===== src/rtl/speicher_steuerung.sv =====
// speicher_steuerung: memory access controller between the CPU load/store
// path and a single-port synchronous RAM with a 1-cycle registered read.
// One request is handled at a time. An address with bit IO_ADDR_BIT set goes
// to the memory-mapped IO output register or input port instead of the RAM.
//
// Handshake: a request is accepted on a rising edge where Bereit=1 and
// Anfrage=1. While Bereit=0, Anfrage is ignored and not queued, so the CPU
// keeps it asserted until acceptance. Every accepted request gets exactly one
// single-cycle Fertig pulse. The Fertig cycle is always an idle cycle, so a
// new request can be accepted in it.
module speicher_steuerung #(
    parameter int WORDSIZE    = 32,
    parameter int WORDS       = 256,
    parameter int IO_ADDR_BIT = 31
) (
    input  logic                      Clock,
    input  logic                      Reset,
    input  logic                      Anfrage,
    input  logic                      Schreiben,
    input  logic [31:0]               Adresse,
    input  logic [WORDSIZE-1:0]       DatenRein,
    output logic                      Bereit,
    output logic                      Fertig,
    output logic [WORDSIZE-1:0]       DatenRaus,
    output logic                      RamSchreibenAn,
    output logic [$clog2(WORDS)-1:0]  RamAdresse,
    output logic [WORDSIZE-1:0]       RamDatenRein,
    input  logic [WORDSIZE-1:0]       RamDatenRaus,
    input  logic [WORDSIZE-1:0]       IoEingabe,
    output logic [WORDSIZE-1:0]       IoAusgabe,
    output logic [1:0]                ZustandDbg
);

    localparam int AW = $clog2(WORDS);

    typedef enum logic [1:0] {
        IDLE      = 2'd0,
        SCHREIBEN = 2'd1,
        LESEN     = 2'd2,
        WARTEN    = 2'd3
    } zustand_t;

    zustand_t              zustand_q, zustand_d;
    logic [AW-1:0]         adresse_q;
    logic [WORDSIZE-1:0]   daten_q;
    logic [WORDSIZE-1:0]   datenraus_q;
    logic [WORDSIZE-1:0]   io_q;
    logic                  fertig_q;

    logic                  annahme;
    logic                  ist_io;
    logic                  unused_adresse;

    // The address bits between AW and IO_ADDR_BIT are ignored on purpose:
    // the RAM aliases modulo WORDS.
    assign unused_adresse = ^Adresse;

    assign ist_io  = Adresse[IO_ADDR_BIT];
    assign annahme = (zustand_q == IDLE) && Anfrage && !Reset;

    // State register; reset drops any request in flight.
    always_ff @(posedge Clock) begin
        if (Reset) begin
            zustand_q <= IDLE;
        end else begin
            zustand_q <= zustand_d;
        end
    end

    // Next state: IO accesses finish without leaving IDLE.
    // RAM writes take one cycle; RAM reads take two cycles.
    always_comb begin
        zustand_d = zustand_q;
        case (zustand_q)
            IDLE: begin
                if (Anfrage && !ist_io) begin
                    zustand_d = Schreiben ? SCHREIBEN : LESEN;
                end
            end
            SCHREIBEN: zustand_d = IDLE;
            LESEN:     zustand_d = WARTEN;
            WARTEN:    zustand_d = IDLE;
            default:   zustand_d = IDLE;
        endcase
    end

    // Request latch, IO register, read result and completion pulse.
    always_ff @(posedge Clock) begin
        if (Reset) begin
            adresse_q   <= '0;
            daten_q     <= '0;
            datenraus_q <= '0;
            io_q        <= '0;
            fertig_q    <= 1'b0;
        end else begin
            fertig_q <= 1'b0;
            if (annahme) begin
                adresse_q <= Adresse[AW-1:0];
                daten_q   <= DatenRein;
                if (ist_io) begin
                    fertig_q <= 1'b1;
                    if (Schreiben) begin
                        io_q <= DatenRein;
                    end else begin
                        datenraus_q <= IoEingabe;
                    end
                end
            end
            if (zustand_q == SCHREIBEN) begin
                fertig_q <= 1'b1;
            end
            // The RAM captured the address at the end of LESEN, so its
            // registered output is valid throughout WARTEN.
            if (zustand_q == WARTEN) begin
                datenraus_q <= RamDatenRaus;
                fertig_q    <= 1'b1;
            end
        end
    end

    assign Bereit         = (zustand_q == IDLE) && !Reset;
    assign RamSchreibenAn = (zustand_q == SCHREIBEN) && !Reset;
    assign RamAdresse     = adresse_q;
    assign RamDatenRein   = daten_q;
    assign Fertig         = fertig_q;
    assign DatenRaus      = datenraus_q;
    assign IoAusgabe      = io_q;
    assign ZustandDbg     = zustand_q;

endmodule


===== config.mk =====
export PLATFORM = asap7
export DESIGN_NAME = speicher_steuerung
export DESIGN_NICKNAME = d
export VERILOG_FILES = /design/src/rtl/speicher_steuerung.sv
export SDC_FILE = /design/constraint.sdc
export NUM_CORES = 1
export LEC_CHECK = 0
export CORE_UTILIZATION = 32
export CORNER = WC
export DETAILED_ROUTE_END_ITERATION = 10
export DONT_BUFFER_PORTS = 1
export PLACE_DENSITY = 0.5
export SYNTH_ARGS = -nofsm -noshare
export SYNTH_HDL_FRONTEND = slang
export SYNTH_SLANG_ARGS = --single-unit
export TNS_END_PERCENT = 30

===== constraint.sdc =====
# times in ps, capacitances in fF
create_clock -name Clock -period 1010 [get_ports Clock]
set_input_delay 202 -clock Clock [delete_from_list [all_inputs] [get_ports Clock]]
set_output_delay 202 -clock Clock [all_outputs]
set_load 0.5 [all_outputs]

Yosys cells after proc, flatten, opt, wreduce, memory -nomap -nowiden

Cells that the tools add are included.
W data, S select, Z words.

Add/sub/neg operators: 0
$mul: 0
Divide/modulo/power cells: 0
Order comparisons: 0
Eq/ne operators: 5
Shift operators: 0
Muxes and demuxes: 11
Bitwise logic cells: 0
Reduce and logical (&&, ||, !) cells: 13

Operators by type and width:

| cell                 | number |
|---|---|
| $mux W32             | 4 |
| $pmux W2 S3          | 1 |
| $reduce_and A3 Y1    | 2 |
| $logic_and A1 B1 Y1  | 5 |
| $eq A2 B2 Y1 const B | 2 |
| $mux W1              | 4 |
| $mux W2              | 2 |
| $reduce_bool A2 Y1   | 2 |
| $eq A2 B1 Y1 const B | 1 |
| $logic_not A1 Y1     | 2 |
| $logic_not A2 Y1     | 1 |
| $ne A2 B1 Y1 const B | 1 |
| $ne A2 B2 Y1 const B | 1 |
| $reduce_or A2 Y1     | 1 |

Flip-flop bits (word level): 107
Bits in latches: 0
Bits in writable memories: 0
Bits in read-only memories: 0
Bits of input ports: 132
Output and inout bits: 109
Logic and storage cells: 35
Memories kept: 0

Longest topological paths before layout

Gate-level depths: netlist of the first run.

Depth in word-level cells: 6
Gate-level depth with buffers: 8
Gate-level depth less buffers: 4

Least setup slack after synthesis of the first run

OpenSTA, ideal clock, no wires.

Path type: input to output
From: input Reset
To: output Bereit
Data arrival time: 337.1 ps
Data required time: 808.0 ps
Setup slack: 470.9 ps
Stages on the path: 4
Path buffers: 2
Path through: BUFx3 -> INVx2 -> BUFx2 -> AND3x1

Cells in the longest elaborated chain, start to end: 2

Ends and longest elaborated chain:

| item                | line | source |
|---|---|---|
| start: declaration  | 17   | `input logic Reset,` |
| $logic_not A1 Y1    | 121  | `assign Bereit = (zustand_q == IDLE) && !Reset;` |
| $logic_and A1 B1 Y1 | 121  |  |
| end: declaration    | 22   | `output logic Bereit,` |

Every way passes these cells.

Worst setup path in the final report of the first run

From: register zustand_q[0] (netlist: ZustandDbg[0])
To: output RamSchreibenAn

Cells in the longest elaborated chain, start to end: 2

Ends and longest elaborated chain:

| item                     | line | source |
|---|---|---|
| start: declaration       | 43   | `zustand_t zustand_q, zustand_d;` |
| start signal: assignment | 66   | `zustand_q <= zustand_d;` |
| $eq A2 B1 Y1             | 122  | `assign RamSchreibenAn = (zustand_q == SCHREIBEN) && !Reset;` |
| $logic_and A1 B1 Y1      | 122  |  |
| end: declaration         | 25   | `output logic RamSchreibenAn,` |

Every way passes these cells.

==> results.sh, run 1 <==
export IMPL_status="finished clean"
export IMPL_crit_type="register to output pin"
export IMPL_drive_gt1_share_pct=25.8
export IMPL_period_needed_ps=633
export IMPL_design_area_um2=74.0
export IMPL_yosysTopAreaCell="DFFHQNx1"
export IMPL_h_tree_depth=3
export IMPL_grt_pass1_wl_mm=2.45
export IMPL_cp_max_fo=24
export IMPL_cts_hold_buf=0
export IMPL_die_h_um=17.7
export IMPL_dpl_hpwl_mm=1.11
export IMPL_maxCapViolations=0
export IMPL_antennaDiodeCount=0
export IMPL_dominantRegCellSynth="DFFHQNx1"
export IMPL_worst_path_dominant_cell_family="flip-flops"
export IMPL_vias=4597
export IMPL_cts_tree="done"
export IMPL_place_congestion=0.545
export IMPL_timing_final_crit_share_pct=62.6
export IMPL_clk_latency_ps=96
export IMPL_post_cts_resized=0
export IMPL_cts_root_buf="BUFx4"
export IMPL_placed_area_um2=71.8
export IMPL_cts_inserted_buffers=9
export IMPL_die_area_um2=314
export IMPL_p_int_mw=0.135
export IMPL_p_sw_share_pct=26.3
export IMPL_clkPwrFrac_pct=29.6
export IMPL_ir_drop_mv=0.571
export IMPL_post_route_util_pct=30.7
export IMPL_hold_viol=0
export IMPL_p_seq_share_pct=59.6
export IMPL_synth_top_cell_area_share_pct=39.4
export IMPL_detail_route_vias_per_cell=7.17
export IMPL_setup_viol=0
export IMPL_p_comb_share_pct=10.7
export IMPL_power_net_switching_mw=0.0485
export IMPL_synth_most_common_cell="INVx1"
export IMPL_cpPeakStageDelay_ps=160
export IMPL_wl_m3_um=652
export IMPL_relSlewSlack_pct=13.0
export IMPL_io_pins=241
export IMPL_grt_max_degree=82
export IMPL_syn_avg_cell_area_um2=0.126
export IMPL_clock_sinks=107
export IMPL_slew_viol_final=0
export IMPL_cp_arrival_ps=431
export IMPL_ys_ff_latch=107
export IMPL_crit_required_ps=808
export IMPL_wl_per_cell_um=2.42
export IMPL_finalNetCount=654
export IMPL_synth_area_um2=79.2
export IMPL_dr_pass1_iters=4
export IMPL_slowest_stage="DFFHQNx2"
export IMPL_fp_dieW_um=17.7
export IMPL_fmax_ghz=1.58
export IMPL_synth_cells=628
export IMPL_initial_core_util_pct=32.9
export IMPL_setup_tns_ps=0
export IMPL_critPathLaunchType="register"
export IMPL_m2Wirelength_um=586
export IMPL_ys_top_cells_by_count="108 x INVx1, 107 x DFFHQNx1, 81 x BUFx3, 74 x OA211x2, 73 x NAND2x1"
export IMPL_end_kind="output pin"
export IMPL_numPortBuffers=0
export IMPL_m4_length_um=195
export IMPL_drc=0
export IMPL_tightest_slew_ps=278
export IMPL_area_delta_synth_final_pct=-6.64
export IMPL_drt_first_iter_violations=135
export IMPL_hold_class="register to register"
export IMPL_yosysWarnings=1
export IMPL_ant_nets=0
export IMPL_grt_total_usage_pct=5.97
export IMPL_n_fill_cell=1042
export IMPL_ys_seq_area_share_pct=39.4
export IMPL_critPathBufInv=2
export IMPL_holdWs_ps=84.8
export IMPL_grt_ovfl_total=0
export IMPL_ys_top_cells_by_area="DFFHQNx1 39%, OA211x2 11%, BUFx3 8.9%"
export IMPL_num_rows=57
export IMPL_grt_pass1_vias=4605
export IMPL_cts_buffer_depth=2
export IMPL_rsz0062_at_grt="false"
export IMPL_cts_setup_buffers=0
export IMPL_synthDistinctLibCells=20
export IMPL_synth_fp_nets=760
export IMPL_core_um2=241
export IMPL_powerDensity_nw_per_um2=2490
export IMPL_finClkSkew_ps=5.36
export IMPL_crit_chain="BUFx2 -> INVx2 -> AND3x1"
export IMPL_wirelength_mm=1.55
export IMPL_async_reset_ff_share_pct=0
export IMPL_path_clk_slew_ps=49
export IMPL_p_leak_nw=871
-- through the flow --
stage / setup WS, ps / total power [mW] / instances
3_5_place_dp: 332 / 0.134 / 625
4_1_cts: 368 / 0.187 / 641
6_report: 377 / 0.185 / 641
5_1_grt: 351 / 0.191 / 641
2_1_floorplan: 471 / 0.139 / 628
3_3_place_gp: 341 / 0.134 / 625
-- worst paths after layout --
path                               startpoint             end  slack, ps  cells past startpoint
worst max register to register  ZustandDbg[1]   DatenRaus[26]        412                      5
worst min register to register   DatenRaus[6]    DatenRaus[6]         85                      1
worst max-delay path            ZustandDbg[0]  RamSchreibenAn        377                      3
worst min-delay path             DatenRaus[6]    DatenRaus[6]         85                      1
-- layout by cell type, fill, tap and decap left out, drive strengths merged, types with 3 or more instances in the layout --
master and n:
OA211 74, OAI21 32, AND3 4, INV 114, NOR2 3, NAND2 73
BUF 17, DFFHQN 107, OA21 33, OR3 32, AOI211 32
-- flip-flops by register name, indices dropped and copies added (netlist names) --
| signal | cells |
|---|---|
| RamDatenRein | 32 |
| IoAusgabe | 32 |
| ZustandDbg | 2 |
| RamAdresse | 8 |
| DatenRaus | 32 |
| Fertig | 1 |
-- worst register-to-register path: stages (launching register included) --
cell and delay (ps):
DFFHQNx2 189, NOR2x1 55, BUFx5 91, NOR2x1 35, BUFx2 129, AOI211x1 89
-- layout make-up --
class / count / area [µm²] / area share, %
Clock buffer: 11 / 1.24 / 1.68
Clock inverter: 5 / 0.919 / 1.24
Inverter: 111 / 4.93 / 6.66
Multi-Input combinational cell: 287 / 31.7 / 42.9
Sequential cell: 107 / 31.2 / 42.2
Tap cell: 114 / 3.32 / 4.49
Timing Repair Buffer: 6 / 0.598 / 0.808
-- cell families after synthesis --
kind of cell | count (synthesis) | synth area share, %
AO/OA/AOI/OAI | 171 | 26.9
buffers and inverters | 234 | 20.6
flip-flops | 107 | 39.4
AND/OR/NAND/NOR | 116 | 13.1
-- routing by layer --
| metal | track usage (%) | up-vias | part of all wire, % |
|---|---|---|---|
| M1 | - | 1762 | - |
| M2 | 12.3 | 2393 | 38 |
| M4 | 3.78 | 107 | 13 |
| M6 | 0 | 0 | 0 |
| M5 | 2.95 | 0 | 7.7 |
| M7 | 0 | - | 0 |
| M3 | 10.6 | 335 | 42 |
-- power by group through the flow --
stage          clock network [mW]  logic [mW]  registers, mW
6_report                   0.0547      0.0198          0.110
5_1_grt                    0.0596      0.0213          0.110
4_1_cts                    0.0567      0.0201          0.110
3_5_place_dp                    0      0.0199          0.114
3_3_place_gp                    0      0.0199          0.114
2_1_floorplan                   0      0.0263          0.113
Power figures use the tool's default switching activity.
==> run 2, diff against run 1 <==
==> constraint.sdc (replaced) <==
# times in ps, capacitances in fF
create_clock -name Clock -period 655 [get_ports Clock]
set_input_delay 131 -clock Clock [delete_from_list [all_inputs] [get_ports Clock]]
set_output_delay 131 -clock Clock [all_outputs]
set_load 0.5 [all_outputs]
==> run 2 against run 1 <==
Against the previous run:
- global-route usage down 0.12 points
- clock skew rose by 1.2 ps
- flip-flop and latch count stayed put
- first-iteration DRC count is 15% higher
- setup slack got worse by 180 ps
- critical path type unchanged
- largest cell class unchanged
- highest routed layer unchanged
==> results.sh, run 2 (same netlist as run 1, synthesis figures left out) <==
export IMPL_wirelength_mm=1.54
export IMPL_initial_core_util_pct=32.9
export IMPL_numPortBuffers=0
export IMPL_p_seq_share_pct=59.6
export IMPL_crit_type="register to output pin"
export IMPL_cts_setup_buffers=0
export IMPL_fmax_ghz=2.17
export IMPL_finalNetCount=657
export IMPL_drc=0
export IMPL_dr_pass1_iters=4
export IMPL_vias=4665
export IMPL_path_clk_slew_ps=51
export IMPL_status="finished clean"
export IMPL_drive_gt1_share_pct=26.2
export IMPL_die_h_um=17.7
export IMPL_fp_dieW_um=17.7
export IMPL_n_fill_cell=1028
export IMPL_io_pins=241
export IMPL_crit_required_ps=524
export IMPL_dpl_hpwl_mm=1.10
export IMPL_worstHoldPathCells=1
export IMPL_end_kind="output pin"
export IMPL_cts_hold_buf=0
export IMPL_layout_commonest_cell="INVx1"
export IMPL_rsz0062_at_grt="false"
export IMPL_antennaDiodeCount=0
export IMPL_wl_per_cell_um=2.40
export IMPL_cts_buffer_depth=2
export IMPL_post_route_util_pct=30.8
export IMPL_hold_viol=0
export IMPL_m2Wirelength_um=611
export IMPL_ant_nets=0
export IMPL_core_um2=241
export IMPL_hold_class="primary input to register"
export IMPL_m4_length_um=179
export IMPL_grt_max_degree=82
export IMPL_timing_final_crit_share_pct=70.3
export IMPL_relSlewSlack_pct=27.5
export IMPL_cp_max_fo=15
export IMPL_clock_sinks=107
export IMPL_maxCapViolations=0
export IMPL_grt_total_usage_pct=5.85
export IMPL_p_leak_nw=877
export IMPL_p_sw_share_pct=27.3
export IMPL_setup_tns_ps=0
export IMPL_cts_tree="done"
export IMPL_tightest_slew_ps=232
export IMPL_detail_route_vias_per_cell=7.24
export IMPL_clk_latency_ps=97
export IMPL_setup_viol=0
export IMPL_power_net_switching_mw=0.0774
export IMPL_r2r_cells=5
export IMPL_grt_pass1_vias=4576
export IMPL_finClkSkew_ps=6.56
export IMPL_die_area_um2=314
export IMPL_setup_ws_ps=194
export IMPL_cts_root_buf="BUFx4"
export IMPL_p_comb_share_pct=10.9
export IMPL_p_int_mw=0.205
export IMPL_post_cts_resized=0
export IMPL_num_rows=57
export IMPL_cp_arrival_ps=330
export IMPL_cts_inserted_buffers=9
export IMPL_grt_ovfl_total=0
export IMPL_drt_first_iter_violations=155
export IMPL_ir_drop_mv=0.868
export IMPL_period_needed_ps=461
export IMPL_clkPwrFrac_pct=29.4
export IMPL_place_congestion=0.546
export IMPL_pre_cts_ws_ps=213
export IMPL_area_delta_synth_final_pct=-6.39
export IMPL_final_cell_mix="108 x INVx1, 105 x DFFHQNx1, 74 x OA211x2"
export IMPL_grt_pass1_wl_mm=2.40
export IMPL_critPathLaunchType="register"
export IMPL_wl_m3_um=638
export IMPL_power_mw=0.283
export IMPL_powerDensity_nw_per_um2=3820
export IMPL_h_tree_depth=3
export IMPL_slew_viol_final=0
## run 2: cell types whose count changed in the layout (fill, tap and decap cells not counted)
cell	before	now
INVx6	0	2
CKINVDCx8	0	1
BUFx5	2	3
BUFx3	0	1
BUFx2	3	4
BUFx10	1	0
CKINVDCx5p33	2	1
INVx5	2	1
## run 2: power groups by stage
stage / clock network (mW) / registers, mW / logic, mW
floorplan: 0 / 0.174 / 0.0401
global route: 0.0899 / 0.169 / 0.0331
finish: 0.0834 / 0.169 / 0.0310
CTS: 0.0858 / 0.169 / 0.0314
detailed placement: 0 / 0.175 / 0.0312
global placement: 0 / 0.175 / 0.0310
## run 2: routing by layer
metal | part of all wire (%) | track usage, % | vias up
M1 | - | - | 1768
M2 | 40 | 12.6 | 2439
M3 | 41 | 10.1 | 338
M4 | 12 | 3.24 | 120
M5 | 7.4 | 3.13 | 0
M6 | 0 | 0 | 0
M7 | 0 | 0 | -
## run 2: area by class of cell
type | instances | area, µm² | area share (%)
inverter | 111 | 4.93 | 6.64
timing repair buffer | 9 | 0.875 | 1.18
clock inverter | 6 | 1.05 | 1.42
sequential | 107 | 31.2 | 42.1
clock buffer | 10 | 1.04 | 1.40
multi-input combinational | 287 | 31.7 | 42.8
tap | 114 | 3.32 | 4.48
## run 2: critical path, cell delays in order, from the launching register on
cell,delay (ps)
DFFHQNx2,144
INVx2,37
AND3x1,49
## run 2: metrics by stage
stage                     instance area, µm²  cells  hold slack, ps
final                                   74.2    644            14.8
after global routing                    74.2    644            6.64
after CTS                               74.2    644            9.56
after detailed placement                72.1    628            84.5
after global placement                  72.1    628            85.2
after floorplan                         79.2    628            82.3
## run 2: path summary, 6_finish.rpt
path / startpoint / endpoint / slack [ps]
min: Reset / DatenRaus[10] / 15
max reg2reg: ZustandDbg[0] / RamDatenRein[28] / 199
min reg2reg: DatenRaus[14] / DatenRaus[14] / 84
max: ZustandDbg[0] / RamSchreibenAn / 194
==> run 3, diff against run 2 <==
--- a/config.mk
+++ b/config.mk
@@ -5,11 +5,12 @@
 export SDC_FILE = /design/constraint.sdc
 export NUM_CORES = 1
 export LEC_CHECK = 0
+export ABC_AREA = 1
 export CORE_UTILIZATION = 32
 export CORNER = WC
 export DETAILED_ROUTE_END_ITERATION = 10
 export DONT_BUFFER_PORTS = 1
-export PLACE_DENSITY = 0.5
+export PLACE_DENSITY = 0.52
 export SYNTH_ARGS = -nofsm -noshare
 export SYNTH_HDL_FRONTEND = slang
 export SYNTH_SLANG_ARGS = --single-unit
==> constraint.sdc (replaced) <==
# times in ps, capacitances in fF
create_clock -name Clock -period 395 [get_ports Clock]
set_input_delay 79 -clock Clock [delete_from_list [all_inputs] [get_ports Clock]]
set_output_delay 79 -clock Clock [all_outputs]
set_load 0.5 [all_outputs]
==> run 3 against run 2 <==
Against the previous run:
- synthesized area fell by 1.3%
- die area fell by 1.2%
- cell count rose by 27%
- total power rose by 75%
- critical endpoint is now DatenRaus[3]
- first-iteration DRC count fell by 72%
- cell area rose by 23%
- critical path type is now register to register
- synthesized cell count fell by 2.9%
- wire length rose by 18%
- via count rose by 13%
- global-route usage rose by 0.94 points
- non-clock buffer count rose by 110
==> results.sh, run 3 <==
export IMPL_layout_cells_non_filler=817
export IMPL_synthDistinctLibCells=18
export IMPL_async_reset_ff_share_pct=0
export IMPL_hp_start="IoEingabe[0]"
export IMPL_hold_viol=0
export IMPL_status="finished clean"
export IMPL_numPortBuffers=0
export IMPL_num_rows=57
export IMPL_finClkSkew_ps=8.31
export IMPL_yosysTopAreaCell="DFFHQNx1"
export IMPL_drc=0
export IMPL_powerDensity_nw_per_um2=5410
export IMPL_synth_comb_area_leader="compound AO/OA/AOI/OAI gates"
export IMPL_core_um2=239
export IMPL_ant_nets=0
export IMPL_place_inst=707
export IMPL_worstHoldPathCells=3
export IMPL_yosys_area_share_xor_xnor_pct=0
export IMPL_dominantRegCellSynth="DFFHQNx1"
export IMPL_final_cell_mix="107 x DFFHQNx1, 107 x INVx1, 88 x BUFx2"
export IMPL_fmax_ghz=2.55
export IMPL_placed_area_um2=80.5
export IMPL_maxCapViolations=0
export IMPL_die_area_um2=311
export IMPL_holdWs_ps=7.30
export IMPL_r2r_end="DatenRaus[3]"
export IMPL_hold_class="primary input to register"
export IMPL_synthAdderAreaFrac_pct=0
export IMPL_reg2reg_from="ZustandDbg[0]"
export IMPL_synth_most_common_cell="INVx1"
export IMPL_ys_seq_area_share_pct=39.9
export IMPL_setup_tns_ps=0
export IMPL_n_fill_cell=1130
export IMPL_p_leak_nw=1260
export IMPL_ys_top_cells_by_area="DFFHQNx1 40%, OA21x2 10%, AOI21x1 9.7%"
export IMPL_wirelength_mm=1.82
export IMPL_setup_ws_ps=3.32
export IMPL_wl_per_cell_um=2.23
export IMPL_die_h_um=17.6
export IMPL_min_to="DatenRaus[0]"
export IMPL_cp_arrival_ps=475
export IMPL_finalNetCount=830
export IMPL_initial_core_util_pct=32.7
export IMPL_end_kind="register"
export IMPL_critPathLaunchType="register"
export IMPL_crit_required_ps=478
export IMPL_synth_area_um2=78.2
export IMPL_grt_total_usage_pct=6.79
export IMPL_yosysWarnings=1
export IMPL_synth_cells=610
export IMPL_cts_tree="done"
export IMPL_slew_viol_final=0
export IMPL_synthSimpleGateAreaFrac_pct=23.7
export IMPL_synth_compound_area_share_pct=25.5
export IMPL_seq_area_um2=31.2
export IMPL_clk_latency_ps=100
export IMPL_dpl_hpwl_mm=1.32
export IMPL_drt_first_iter_violations=44
export IMPL_rsz0062_at_grt="true"
export IMPL_grt_ovfl_total=0
export IMPL_drive_gt1_share_pct=41.3
export IMPL_synth_fp_nets=742
export IMPL_area_delta_synth_final_pct=17.0
export IMPL_design_area_um2=91.4
export IMPL_rrSetupSlack_ps=3
export IMPL_setup_viol=0
export IMPL_ys_top_cells_by_count="110 x INVx1, 107 x DFFHQNx1, 80 x OA21x2, 67 x NAND2x1, 65 x AOI21x1"
export IMPL_cts_root_buf="BUFx4"
export IMPL_cts_inserted_buffers=9
export IMPL_pre_cts_ws_ps=16.2
export IMPL_grt_max_degree=37
export IMPL_place_congestion=0.547
export IMPL_multi_input_area_um2=38.7
export IMPL_timing_final_crit_share_pct=99.2
export IMPL_clock_sinks=107
export IMPL_io_pins=241
export IMPL_grt_pass1_vias=5121
export IMPL_fp_dieW_um=17.6
export IMPL_period_needed_ps=392
export IMPL_relSlewSlack_pct=67.5
export IMPL_path_clk_slew_ps=54
export IMPL_ys_ff_latch=107
export IMPL_antennaDiodeCount=0
export IMPL_vias=5258
export IMPL_tightest_slew_ps=104
export IMPL_grt_pass1_wl_mm=2.62
export IMPL_ir_drop_mv=1.91
export IMPL_crit_type="register to register"
export IMPL_syn_avg_cell_area_um2=0.128
export IMPL_h_tree_depth=3
export IMPL_cp_max_fo=12
export IMPL_synth_top_cell_area_share_pct=39.9
export IMPL_dr_pass1_iters=4
export IMPL_r2r_cells=9
export IMPL_detail_route_vias_per_cell=6.44
export IMPL_cts_buffer_depth=2
-- run 3: layout make-up --
type / count / share of cell area (%)
clock buffers: 9 / 1.00
inverters: 112 / 5.53
well taps: 114 / 3.64
repair buffers: 119 / 11.9
clock inverters: 7 / 1.50
flip-flops and latches: 107 / 34.1
multi-input cells: 349 / 42.3
-- run 3: metrics by stage --
step / util [%] / power [mW]
final: 38.2 / 0.495
after global routing: 38.2 / 0.511
after CTS: 36.8 / 0.494
after detailed placement: 33.6 / 0.344
after global placement: 33.6 / 0.344
after floorplan: - / 0.339
-- run 3: repair_timing --
item / in CTS / in global routing
endpoints found under the hold margin: 90 / 17
setup buffers: 2 / 4
pin swaps: 1 / 4
cloned: 1 / 5
setup endpoints to repair: 3 / 66
hold buffers: 65 / 17
-- run 3: how the worst max path moves through the flow --
stage                  start        endpoint  slack [ps]  cells after the start
5_1_grt        ZustandDbg[0]  RamSchreibenAn         -15                      4
4_1_cts        ZustandDbg[0]  RamSchreibenAn          -6                      4
3_3_place_gp   ZustandDbg[1]    DatenRaus[1]          20                      7
3_5_place_dp   ZustandDbg[1]    DatenRaus[1]          16                      7
6_report       ZustandDbg[0]    DatenRaus[3]           3                      9
2_1_floorplan  ZustandDbg[0]   DatenRaus[10]           6                      6
-- run 3: power breakdown --
| part | switching, mW | total (mW) | internal, mW |
|---|---|---|---|
| Clock | 0.0978 | 0.142 | 0.0440 |
| Combinational | 0.0431 | 0.0828 | 0.0388 |
| Sequential | 0.00313 | 0.270 | 0.267 |
| Total | 0.144 | 0.495 | 0.349 |
-- run 3: kinds of logic after synthesis --
family,Yosys count
simple gates,168
flops,107
buf+inv,154
compound gates,181
-- run 3: critical path: stages, from the launching register on --
cell,delay [ps]
DFFHQNx1,91
BUFx3,38
NAND2x2,18
NOR2x2,30
NAND3x2,39
OAI21x1,26
BUFx6f,42
BUFx6f,41
AND2x4,35
NOR2x2,14
-- run 3: metal layers --
layer | part of all wire [%] | GRT usage, % | wire, µm | vias up
M7 | 0 | 0 | 0 | -
M6 | 0 | 0 | 0 | 0
M5 | 6.1 | 2.43 | 111 | 0
M4 | 15 | 5.02 | 276 | 117
M3 | 43 | 12.4 | 778 | 364
M2 | 36 | 13.7 | 653 | 2706
M1 | - | - | - | 2071
